===== src/rtl/psram_hbus_ctrl.sv =====
// Single-word HyperBus controller for the GW1NR-9 embedded PSRAM: power-up wait, optional
// CR0 write (compiled in with PSRAM_CR0_INIT_EN), and 16-bit read/write transactions.
module psram_hbus_ctrl #(
   parameter int          INIT_CYCLES = 11138,
   parameter int          LATENCY     = 6,
   parameter int          RD_DELAY    = 2,
   parameter int          RECOVERY    = 6,
   parameter logic [15:0] CR0_VALUE   = 16'h8F1F
) (
   input  logic        clk,
   input  logic        reset,
   input  logic        req_valid,
   output logic        req_ready,
   input  logic        req_we,
   input  logic [21:0] req_addr,
   input  logic [15:0] req_wdata,
   input  logic [1:0]  req_ben,
   output logic        rd_valid,
   output logic [15:0] rd_data,
   output logic        init_done,
   output logic        psram_cs_n,
   output logic        psram_ck,
   output logic [7:0]  psram_dq_o,
   output logic        psram_dq_oe,
   input  logic [7:0]  psram_dq_i,
   output logic        psram_rwds_o,
   output logic        psram_rwds_oe
);

   localparam logic [15:0] INIT_LAST   = 16'(INIT_CYCLES - 1);
   localparam logic [15:0] LAT_LAST    = 16'(4 * LATENCY - 3);
   localparam logic [15:0] RDW_LAST    = 16'(RD_DELAY - 1);
   localparam logic [15:0] REC_LAST    = 16'(RECOVERY - 1);
   localparam logic [47:0] CFG_CA_WORD = 48'h6000_0100_0000;

   typedef enum logic [3:0] {
      S_INIT_WAIT,
      S_CFG_CA,
      S_CFG_DATA,
      S_RECOVER,
      S_IDLE,
      S_CA,
      S_LAT,
      S_WDATA,
      S_RDWAIT,
      S_RDATA
   } state_t;

   state_t      state_q, state_d;
   logic [15:0] cnt_q, cnt_d;
   logic [15:0] last;
   logic        accept;
   logic        ck_q, ck_d;
   logic        init_done_q, init_done_d;
   logic        rd_valid_q, rd_valid_d;
   logic [15:0] rd_data_q, rd_data_d;
   logic [7:0]  cap_hi_q, cap_hi_d;
   logic        we_q, we_d;
   logic [21:0] addr_q, addr_d;
   logic [15:0] wdata_q, wdata_d;
   logic [1:0]  ben_q, ben_d;
   logic [47:0] ca_word;

   function automatic logic [7:0] ca_byte(input logic [47:0] w, input logic [2:0] idx);
      case (idx)
         3'd0:    ca_byte = w[47:40];
         3'd1:    ca_byte = w[39:32];
         3'd2:    ca_byte = w[31:24];
         3'd3:    ca_byte = w[23:16];
         3'd4:    ca_byte = w[15:8];
         default: ca_byte = w[7:0];
      endcase
   endfunction

   function automatic logic cs_active(input state_t s);
      cs_active = (s != S_INIT_WAIT) && (s != S_RECOVER) && (s != S_IDLE);
   endfunction

   // Read, memory space, linear burst; word address split into row and column parts.
   assign ca_word = {~we_q, 1'b0, 1'b1, 10'b0, addr_q[21:3], 13'b0, addr_q[2:0]};

   always_comb begin
      state_d = state_q;
      cnt_d   = cnt_q + 16'd1;
      accept  = 1'b0;
      last    = 16'd1;
      case (state_q)
         S_INIT_WAIT:    last = INIT_LAST;
         S_CFG_CA, S_CA: last = 16'd5;
         S_LAT:          last = LAT_LAST;
         S_RDWAIT:       last = RDW_LAST;
         S_RECOVER:      last = REC_LAST;
         default:        last = 16'd1;
      endcase

      if (state_q == S_IDLE) begin
         cnt_d = '0;
         if (req_valid) begin
            accept  = 1'b1;
            state_d = S_CA;
         end
      end else if (cnt_q == last) begin
         cnt_d = '0;
         case (state_q)
`ifdef PSRAM_CR0_INIT_EN
            S_INIT_WAIT: state_d = S_CFG_CA;
`else
            S_INIT_WAIT: state_d = S_RECOVER;
`endif
            S_CFG_CA:    state_d = S_CFG_DATA;
            S_CA:        state_d = S_LAT;
            S_LAT:       state_d = we_q ? S_WDATA : S_RDWAIT;
            S_RDWAIT:    state_d = S_RDATA;
            S_RECOVER:   state_d = S_IDLE;
            default:     state_d = S_RECOVER;
         endcase
      end

      // CK starts high on the first CS#-low cycle; even phase lengths bring it back to 0.
      ck_d        = cs_active(state_d) ? ~ck_q : 1'b0;
      init_done_d = init_done_q | (state_d == S_IDLE);

      cap_hi_d   = ((state_q == S_RDATA) && (cnt_q == 16'd0)) ? psram_dq_i : cap_hi_q;
      rd_valid_d = (state_q == S_RDATA) && (cnt_q == 16'd1);
      rd_data_d  = rd_valid_d ? {cap_hi_q, psram_dq_i} : rd_data_q;

      we_d    = accept ? req_we    : we_q;
      addr_d  = accept ? req_addr  : addr_q;
      wdata_d = accept ? req_wdata : wdata_q;
      ben_d   = accept ? req_ben   : ben_q;
   end

   always_comb begin
      psram_dq_oe   = 1'b0;
      psram_dq_o    = 8'h00;
      psram_rwds_oe = 1'b0;
      psram_rwds_o  = 1'b0;
      case (state_q)
         S_CFG_CA: begin
            psram_dq_oe = 1'b1;
            psram_dq_o  = ca_byte(CFG_CA_WORD, cnt_q[2:0]);
         end
         S_CFG_DATA: begin
            psram_dq_oe = 1'b1;
            psram_dq_o  = cnt_q[0] ? CR0_VALUE[7:0] : CR0_VALUE[15:8];
         end
         S_CA: begin
            psram_dq_oe = 1'b1;
            psram_dq_o  = ca_byte(ca_word, cnt_q[2:0]);
         end
         S_WDATA: begin
            // RWDS high masks the byte, so it carries the inverted byte enable.
            psram_dq_oe   = 1'b1;
            psram_dq_o    = cnt_q[0] ? wdata_q[7:0] : wdata_q[15:8];
            psram_rwds_oe = 1'b1;
            psram_rwds_o  = cnt_q[0] ? ~ben_q[0] : ~ben_q[1];
         end
         default: ;
      endcase
   end

   always_ff @(posedge clk) begin
      if (reset) begin
         state_q     <= S_INIT_WAIT;
         cnt_q       <= '0;
         ck_q        <= 1'b0;
         init_done_q <= 1'b0;
         rd_valid_q  <= 1'b0;
         rd_data_q   <= '0;
      end else begin
         state_q     <= state_d;
         cnt_q       <= cnt_d;
         ck_q        <= ck_d;
         init_done_q <= init_done_d;
         rd_valid_q  <= rd_valid_d;
         rd_data_q   <= rd_data_d;
      end
   end

   always_ff @(posedge clk) begin
      cap_hi_q <= cap_hi_d;
      we_q     <= we_d;
      addr_q   <= addr_d;
      wdata_q  <= wdata_d;
      ben_q    <= ben_d;
   end

   assign req_ready  = (state_q == S_IDLE);
   assign init_done  = init_done_q;
   assign rd_valid   = rd_valid_q;
   assign rd_data    = rd_data_q;
   assign psram_cs_n = ~cs_active(state_q);
   assign psram_ck   = ck_q;

endmodule


===== config.mk =====
export PLATFORM = ihp-sg13g2
export DESIGN_NAME = psram_hbus_ctrl
export DESIGN_NICKNAME = d
export VERILOG_FILES = /design/src/rtl/psram_hbus_ctrl.sv
export SDC_FILE = /design/constraint.sdc
export NUM_CORES = 1
export LEC_CHECK = 0
export BUFFER_PORTS_ARGS = -buffer_cell sg13g2_buf_2
export CAP_MARGIN = 20
export CORE_ASPECT_RATIO = 1.25
export CORE_MARGIN = 25
export CORE_UTILIZATION = 45
export CTS_BUF_LIST = sg13g2_buf_2 sg13g2_buf_4 sg13g2_buf_8
export DETAILED_ROUTE_END_ITERATION = 8
export MAX_ROUTING_LAYER = Metal4
export PLACE_DENSITY_LB_ADDON = 0.3
export RECOVER_POWER = 100
export SLEW_MARGIN = 20
export SYNTH_ARGS = -nofsm -noshare
export SYNTH_HDL_FRONTEND = slang
export SYNTH_SLANG_ARGS = --single-unit

===== constraint.sdc =====
create_clock -name clk -period 5.12 [get_ports clk]
set_clock_uncertainty 0.15 [all_clocks]
set_input_delay 1.024 -clock clk [delete_from_list [all_inputs] [get_ports clk]]
set_output_delay 1.024 -clock clk [all_outputs]
set_load 0.01 [all_outputs]

Word level (Yosys, flattened, before mapping):

Cells that the tools add are included.

* bits in registers: 88
* word-level logic and storage cells: 71
* output and inout bits: 32
* input bits: 52

* muxes and demuxes: 17
* add/subtract/negate cells: 1
* equal/unequal tests: 20
* reductions and logical operators: 15
* bitwise logic cells: 7

Operators by type and width (count)
* 14-bit one-hot mux with 3 select lines: 1
* 8-bit one-hot mux with 5 select lines: 1
* 8-bit one-hot mux with 4 select lines: 1
* 4-bit by 3-bit == test with 1-bit output (second input constant): 5
* 4-bit one-hot mux with 5 select lines: 1
* 16-bit by 1-bit adder with 16-bit output (second input constant): 1
* 16-bit by 1-bit == test with 1-bit output (second input constant): 1
* 16-bit == test: 1
* 16-bit logical NOT: 1
* 4-bit two-way mux: 4
* 8-bit two-way mux: 2
* 7-bit one-hot mux with 2 select lines: 1
* 4-bit by 2-bit == test with 1-bit output (second input constant): 2
* 4-bit == test (second input constant): 2
* 4-bit by 2-bit != test with 1-bit output (second input constant): 2
* 4-bit by 3-bit != test with 1-bit output (second input constant): 2
* 4-bit nonzero test: 2
* 3-bit by 2-bit == test with 1-bit output (second input constant): 2
* 1-bit logical AND: 6
* 1-bit two-way mux: 6
* 1-bit inverter: 6
* 3-bit OR reduction: 2
* 4-bit by 1-bit == test with 1-bit output (second input constant): 1
* 4-bit logical NOT: 1
* 6 further kinds: 6

Logic depth before layout (Yosys ltp):

Gate-level depths: netlist (run 1).

* word-level depth: 11
* gate-level depth with buffers: 11
* gate-level depth less buffers: 7

Worst setup path after synthesis (run 1):

Ideal clock, no wire load.

* path kind: reg2out
* from: reg state_q[2]
* to: out psram_dq_o[7]
* data arrival time: 1.017 ns
* buffers on the path: 2
* cell stages (with the launch flop): 8
* data required time: 3.946 ns
* setup slack: 2.929 ns
* cell sequence: dfrbpq_1 buf_4 buf_2 nand2b_1 nor2_1 a21oi_1 o21ai_1 a21o_1

* longest elaborated chain between the ends: 2
* elaborated cells between the ends (all ways): 5
* those cells by class: eq/ne: 4; mux: 1

Ends and longest elaborated chain
* from (decl): RTL line 49 `state_t state_q, state_d;`
* from (signal assigned): RTL line 171 `state_q <= state_d;`
* 4-bit by 3-bit == test with 1-bit output (tied with other cells): RTL line 138 `case (state_q)`
* 8-bit one-hot mux with 4 select lines (*): RTL line 138
* to (decl): RTL line 23 `output logic [7:0] psram_dq_o,`

Every way passes the cells marked *; elsewhere a longest branch is shown, timed or not.

Final worst setup path (run 1):

* from: reg cnt_q[1]
* to: out psram_dq_o[2]

* longest elaborated chain between the ends: 3
* elaborated cells between the ends (all ways): 7
* those cells by class: eq/ne: 4; mux: 2; reduce/logical: 1

Ends and longest elaborated chain
* from (decl): RTL line 50 `logic [15:0] cnt_q, cnt_d;`
* from (signal assigned): RTL line 172 `cnt_q <= cnt_d;`
* 3-bit == test (tied with other cells): RTL line 65 `case (idx)`
* 8-bit one-hot mux with 5 select lines (*): RTL line 65
* 8-bit one-hot mux with 4 select lines (*): RTL line 138

Marks and branches as above.

==> metrics.csv, run 1 <==
stage;metric;value;unit
status;failing checks;fanout limit;
drt;Metal3 WL;6640;µm
power_and_ir_drop;Cell Int Power;1.20;mW
sta;post-route setup slack;2.46;ns
power_and_ir_drop;Flop pwr share;0.668;
sta;max-fanout violation count;1;
final_layout;layout cell share with drive strength beyond 1;0.116;
clocking;Worst-path clk slew;0.03;ns
drt;DR top layer;Metal4;
setup_path;Top delay family on crit path;compound AO/OA/AOI/OAI gates;
logic_synthesis;synth unique cells;35;
sta;Final Setup Violations;0;
logic_synthesis;top-count cell post-synth;dfrbpq_1;
power_and_ir_drop;VDD IR max;2.46;mV
floorplanning;Well Taps;0;
sta;final worst path period share;0.520;
logic_synthesis;Synth top area share;0.533;
power_and_ir_drop;clock share of power;0.301;
drt;WL Metal4;467;µm
sta;minimum clock period;2.66;ns
floorplanning;die area;0.0340;mm²
clocking;Clk Latency, worst-skew pair;0.24;ns
sta;FMAX;0.376;GHz
setup_path;Worst setup SP type;flop;
floorplanning;die width;170;µm
clocking;CTS resizes;0;
grt;GRT overflow;0;
clocking;CTS Sinks;88;
placed_design;dpl ws;2.72;ns
min_path;Hold Crit Class;reg -> reg;
setup_path;max incr delay on CP;0.28;ns
final_layout;final net count;659;
run;Max-Cap Viols;0;
clocking;cts bufs inserted;17;
floorplanning;die height;200;µm
logic_synthesis;Cells after Synth;426;
logic_synthesis;Commonest cells post-synth;dfrbpq_1, mux2_1, nand2_1, nor2_1, a21oi_1;
logic_synthesis;Synth Flop Type;dfrbpq_1;
logic_synthesis;Yosys Warn Count;1;
setup_path;WP buf/inv;2;
floorplanning;Initial Util;0.461;
floorplanning;IO Count;84;
clocking;Max Root-Sink Buffers;2;
clocking;setup bufs post-CTS;0;
power_and_ir_drop;pwr dens;146;mW/mm²
setup_path;crit path DAT;1.49;ns
drt;DRC;0;
setup_path;Worst Path Required;3.95;ns
power_and_ir_drop;Leak;535;nW
drt;DRT Pass-1 Iters;4;
logic_synthesis;register area share after synthesis;0.533;
setup_path;Setup CP Type;reg -> out;
grt;vias in the first global route;3591;
clocking;clock root buffer;buf_8;
placed_design;DP HPWL;12400;µm
drt;Routed wire per std cell;24.7;µm
drt;Final Routed Wirelength;15100;µm
logic_synthesis;syn_area_per_cell;19.0;µm²
sta;slew margin rel.;0.814;
sta;Hold Fails Final Rpt;0;
final_layout;# diodes;0;
power_and_ir_drop;Switching Fraction;0.145;
drt;DR iter-0 viols;144;
setup_path;cell-by-cell trace of the critical path;buf_1 -> nor2b_1 -> a22oi_1 -> o21ai_1 -> o21ai_1 -> a21oi_1 -> buf_1;
setup_path;worst-path maximum fanout;6;
logic_synthesis;Netlist Area Pre-Place;0.00809;mm²
drt;post-DR vias/cell;5.51;
grt;first-pass GRT wire length;23700;µm
grt;largest net degree at the start of global routing;17;
clocking;CTS Hold Buffers Added;0;
final_layout;Layout area overhead;18.9;%
logic_synthesis;largest cells by area after synthesis;dfrbpq_1, mux2_1, nand2_1;
placed_design;IO buf count;83;
sta;Setup TNS;0;ns
setup_path;Crit-path slowest cell;nor2b_1;
grt;initial antenna violation count;0;
sta;RSZ-0062 raised after global routing;false;
status;status;finished, violations left;
power_and_ir_drop;Comb power frac;0.031;
logic_synthesis;#FFs+latches synth;88;
drt;wl on Metal2;8030;µm
clocking;htree depth;4;
sta;worst-margin pin slew;0.466;ns
clocking;CTS tree;built;
logic_synthesis;Synth area leader;dfrbpq_1;
power_and_ir_drop;Psw;0.203;mW
placed_design;RePlAce Congestion;0.671;
floorplanning;Core ar.;0.0175;mm²
setup_path;Crit. End Element;primary output;
drt;Vias;3378;
power_and_ir_drop;Tot Pwr;1.40;mW
sta;final max-slew violation count;0;
floorplanning;cell row count;39;
drt;ANT nets after route;0;
grt;GRT Util Overall;0.0870;
==> placed cells by master, fill, tap and decap left out, types with 5 or more instances in the layout <==
cell type  count
dfrbpq_1      88
tiehi         88
buf_1         61
mux2_1        59
nand2_1       51
buf_2         50
nor2_1        32
a21oi_1       29
nand3_1       17
buf_8         17
inv_1         15
o21ai_1       14
nor2b_1       10
a22oi_1       10
xor2_1         9
xnor2_1        7
and2_1         7
nor4_1         6
nand2b_1       5
nand4_1        5
==> worst reg2reg max path: cells and delay by family (launching register included) <==
| family | cells | stage delay, ns |
|---|---|---|
| simple gates | 5 | 0.77 |
| compound gates | 1 | 0.42 |
| flops | 1 | 0.19 |
| buf+inv | 4 | 0.65 |
==> routing by layer <==
| metal | vias to the layer above | global-route usage |
|---|---|---|
| Metal5 | - | - |
| Metal3 | 70 | 0.0973 |
| Metal1 | 1816 | - |
| Metal2 | 1492 | 0.161 |
| Metal4 | 0 | 0 |
==> cells by family after synthesis <==
logic type,Yosys count,share of synthesized area
flip-flops,88,0.533
XOR/XNOR,16,0.0287
AO/OA/AOI/OAI,62,0.0769
other,1,0.000898
multiplexers,59,0.132
buffers and inverters,43,0.0581
AND/OR/NAND/NOR,157,0.170
==> through the flow <==
step	hold WS [ns]	util	instance area (µm²)	std cells
floorplan	0.128	-	8720	513
global placement	0.128	0.527	9240	588
detailed placement	0.134	0.527	9240	588
CTS	0.142	0.552	9690	613
global route	0.163	0.548	9610	613
finish	0.139	0.548	9610	613
==> registers in the layout (all words and copies together) (netlist names), 2 cells and up <==
register,cells
ben_q,2
state_q,4
wdata_q,16
cap_hi_q,8
addr_q,22
rd_data,16
cnt_q,16
==> area by class of cell <==
cell class	count	area (µm²)
Clock buffer	17	401
Multi-Input combinational cell	294	3280
Tie cell	88	639
Sequential cell	88	4310
Inverter	7	38.1
Timing Repair Buffer	111	896
Clock inverter	8	43.5
Fill cell	989	7940
==> path summary, 6_finish.rpt <==
check,start,to,slack [ns],cells past startpoint
min reg2reg,rd_data[6]$_SDFFE_PP0P_,rd_data[6]$_SDFFE_PP0P_,0.14,2
min,rd_data[6]$_SDFFE_PP0P_,rd_data[6]$_SDFFE_PP0P_,0.14,2
max reg2reg,state_q[2]$_SDFF_PP0_,cnt_q[15]$_SDFF_PP0_,2.80,10
max,cnt_q[1]$_SDFF_PP0_,psram_dq_o[2],2.46,7
==> power groups by stage <==
stage | Combinational [mW] | Sequential, mW | Clock, mW
5_1_grt | 0.0485 | 0.935 | 0.459
6_report | 0.0431 | 0.935 | 0.422
2_1_floorplan | 0.0274 | 0.943 | 0
4_1_cts | 0.0425 | 0.935 | 0.435
3_3_place_gp | 0.0417 | 0.944 | 0
3_5_place_dp | 0.0422 | 0.944 | 0
Power figures use the tool's default switching activity.
==> run 2: changes to the inputs <==
- clock period: 5.12 -> 2.3 ns (I/O delays scaled with it)
==> metrics.csv, run 2 (synthesized netlist as in run 1, its figures left out) <==
stage;metric;value;unit;change
setup_path;Worst setup SP type;flop;;
setup_path;crit path DAT;1.53;ns;+0.04 ns
floorplanning;die area;0.0340;mm²;unchanged
final_layout;max FFs per register;22;;unchanged
status;status;finished, violations left;;
power_and_ir_drop;pwr dens;323;mW/mm²;+120%
sta;max-fanout violation count;1;;unchanged
floorplanning;Initial Util;0.461;;unchanged
drt;ANT nets after route;0;;unchanged
power_and_ir_drop;VDD IR max;3.64;mV;+48%
floorplanning;die width;170;µm;unchanged
final_layout;layout cell share with drive strength beyond 1;0.127;;+0.0110
grt;GRT Util Overall;0.0877;;+0.000690
grt;initial antenna violation count;0;;unchanged
sta;FMAX;0.467;GHz;
clocking;htree depth;4;;unchanged
sta;final worst path period share;0.931;;
setup_path;Crit. End Element;primary output;;
setup_path;reg2reg setup slack;0.24;ns;-2.56 ns
final_layout;# diodes;0;;unchanged
clocking;Max Root-Sink Buffers;2;;unchanged
clocking;CTS tree;built;;
floorplanning;IO Count;84;;unchanged
setup_path;Worst Path Required;1.69;ns;-2.26 ns
sta;Hold Fails Final Rpt;0;;unchanged
drt;post-DR vias/cell;5.33;;-3.3%
drt;Routed wire per std cell;24.5;µm;-0.94%
drt;DR iter-0 viols;172;;+19%
sta;Final Setup Violations;0;;unchanged
grt;first-pass GRT wire length;23700;µm;about the same
final_layout;final net count;661;;+0.30%
drt;DRC;0;;unchanged
min_path;Hold EP;rd_data[0]$_SDFFE_PP0P_;;
setup_path;r2r startpoint;state_q[2]$_SDFF_PP0_;;
sta;Hold WS;0.140;ns;+0.000277 ns
min_path;hold_sp;rd_data[0]$_SDFFE_PP0P_;;
floorplanning;cell row count;39;;unchanged
clocking;Worst-path clk slew;0.03;ns;about the same
final_layout;Post-Route Utilization;0.550;;+0.00186
grt;vias in the first global route;3574;;-0.47%
setup_path;FF-to-FF path depth;7;;-3
sta;Setup TNS;0;ns;unchanged
setup_path;worst-path maximum fanout;8;;+2
floorplanning;Core ar.;0.0175;mm²;unchanged
clocking;CTS Sinks;88;;unchanged
drt;Vias;3277;;-3.0%
clocking;clock root buffer;buf_8;;
floorplanning;Well Taps;0;;unchanged
placed_design;DP HPWL;12300;µm;-0.31%
min_path;WHS Path Cells;2;;unchanged
final_layout;Top reg by flops;addr_q;;
clocking;cts bufs inserted;17;;unchanged
min_path;Hold Crit Class;reg -> reg;;
drt;DRT Pass-1 Iters;4;;unchanged
floorplanning;die height;200;µm;unchanged
power_and_ir_drop;Leak;536;nW;about the same
placed_design;RePlAce Congestion;0.667;;-0.60%
clocking;Clk Latency, worst-skew pair;0.23;ns;about the same
grt;largest net degree at the start of global routing;17;;unchanged
status;failing checks;fanout limit;;
setup_path;Setup CP Type;reg -> out;;
sta;final max-slew violation count;0;;unchanged
sta;worst-margin pin slew;0.419;ns;-0.0472 ns
setup_path;reg-to-reg critical path endpoint;addr_q[4]$_DFFE_PP_;;
run;Max-Cap Viols;0;;unchanged
placed_design;IO buf count;83;;unchanged
final_layout;Layout area overhead;19.3;%;
sta;slew margin rel.;0.833;;+0.0188
drt;Final Routed Wirelength;15000;µm;-0.61%
sta;minimum clock period;2.14;ns;
grt;GRT overflow;0;;unchanged
clocking;setup bufs post-CTS;0;;unchanged
sta;RSZ-0062 raised after global routing;false;;
final_layout;commonest non-fill, non-tap cells in the layout;dfrbpq_1, tiehi, mux2_1, buf_1, buf_2;;
## run 2: changes by cell type in the layout (fill, tap and decap cells not counted), sizes merged
| cell | before | now |
|---|---|---|
| buf | 128 | 130 |
## run 2: area by class of cell
cell class	instances	area (µm²)
fill	986	7900
sequential	88	4310
multi-input combinational	294	3290
timing repair buffer	113	918
tie	88	639
clock buffer	17	401
clock inverter	8	43.5
inverter	7	38.1
## run 2: timing repair
action / in CTS / in global routing
endpoints found under the setup margin: 0 / 2
hold buffers: 0 / 0
resized for setup: 0 / 1
## run 2: per-stage QoR
step | setup WS (ns) | cells | power (mW) | area, µm²
2_1_floorplan | 0.673 | 513 | 2.16 | 8720
3_3_place_gp | 0.369 | 590 | 2.20 | 9270
3_5_place_dp | 0.304 | 590 | 2.20 | 9270
4_1_cts | 0.107 | 615 | 3.14 | 9710
5_1_grt | 0.0106 | 615 | 3.20 | 9650
6_report | 0.158 | 615 | 3.11 | 9650
## run 2: how the worst max path moves through the flow
stage,cells past startpoint,endpoint,start,slack [ns]
floorplan,7,psram_dq_o[7],state_q[2]$_SDFF_PP0_,0.67
global placement,8,cnt_q[1]$_SDFF_PP0_,state_q[2]$_SDFF_PP0_,0.37
detailed placement,8,cnt_q[4]$_SDFF_PP0_,state_q[2]$_SDFF_PP0_,0.30
CTS,7,psram_dq_o[7],state_q[2]$_SDFF_PP0_,0.11
global route,7,psram_dq_o[6],cnt_q[0]$_SDFF_PP0_,0.01
finish,7,psram_dq_o[6],cnt_q[0]$_SDFF_PP0_,0.16
## run 2: critical path, stage by stage, from the launching register on
cell and delay [ns]:
dfrbpq_1 0.24, buf_1 0.17, buf_1 0.19, buf_1 0.22
mux2_1 0.21, nand3_1 0.06, nand3_1 0.10, buf_2 0.11
## run 2: per-layer routing
metal / track usage / vias to the layer above / routed length (µm)
Metal2: 0.164 / 1405 / 8240
Metal5: - / - / 0
Metal4: 0.000268 / 0 / 324
Metal3: 0.0961 / 55 / 6480
Metal1: - / 1817 / -
## run 2: power breakdown
part           switching (mW)  internal [mW]
Combinational          0.0566         0.0410
Clock                   0.385          0.548
Sequential            0.00613           2.08
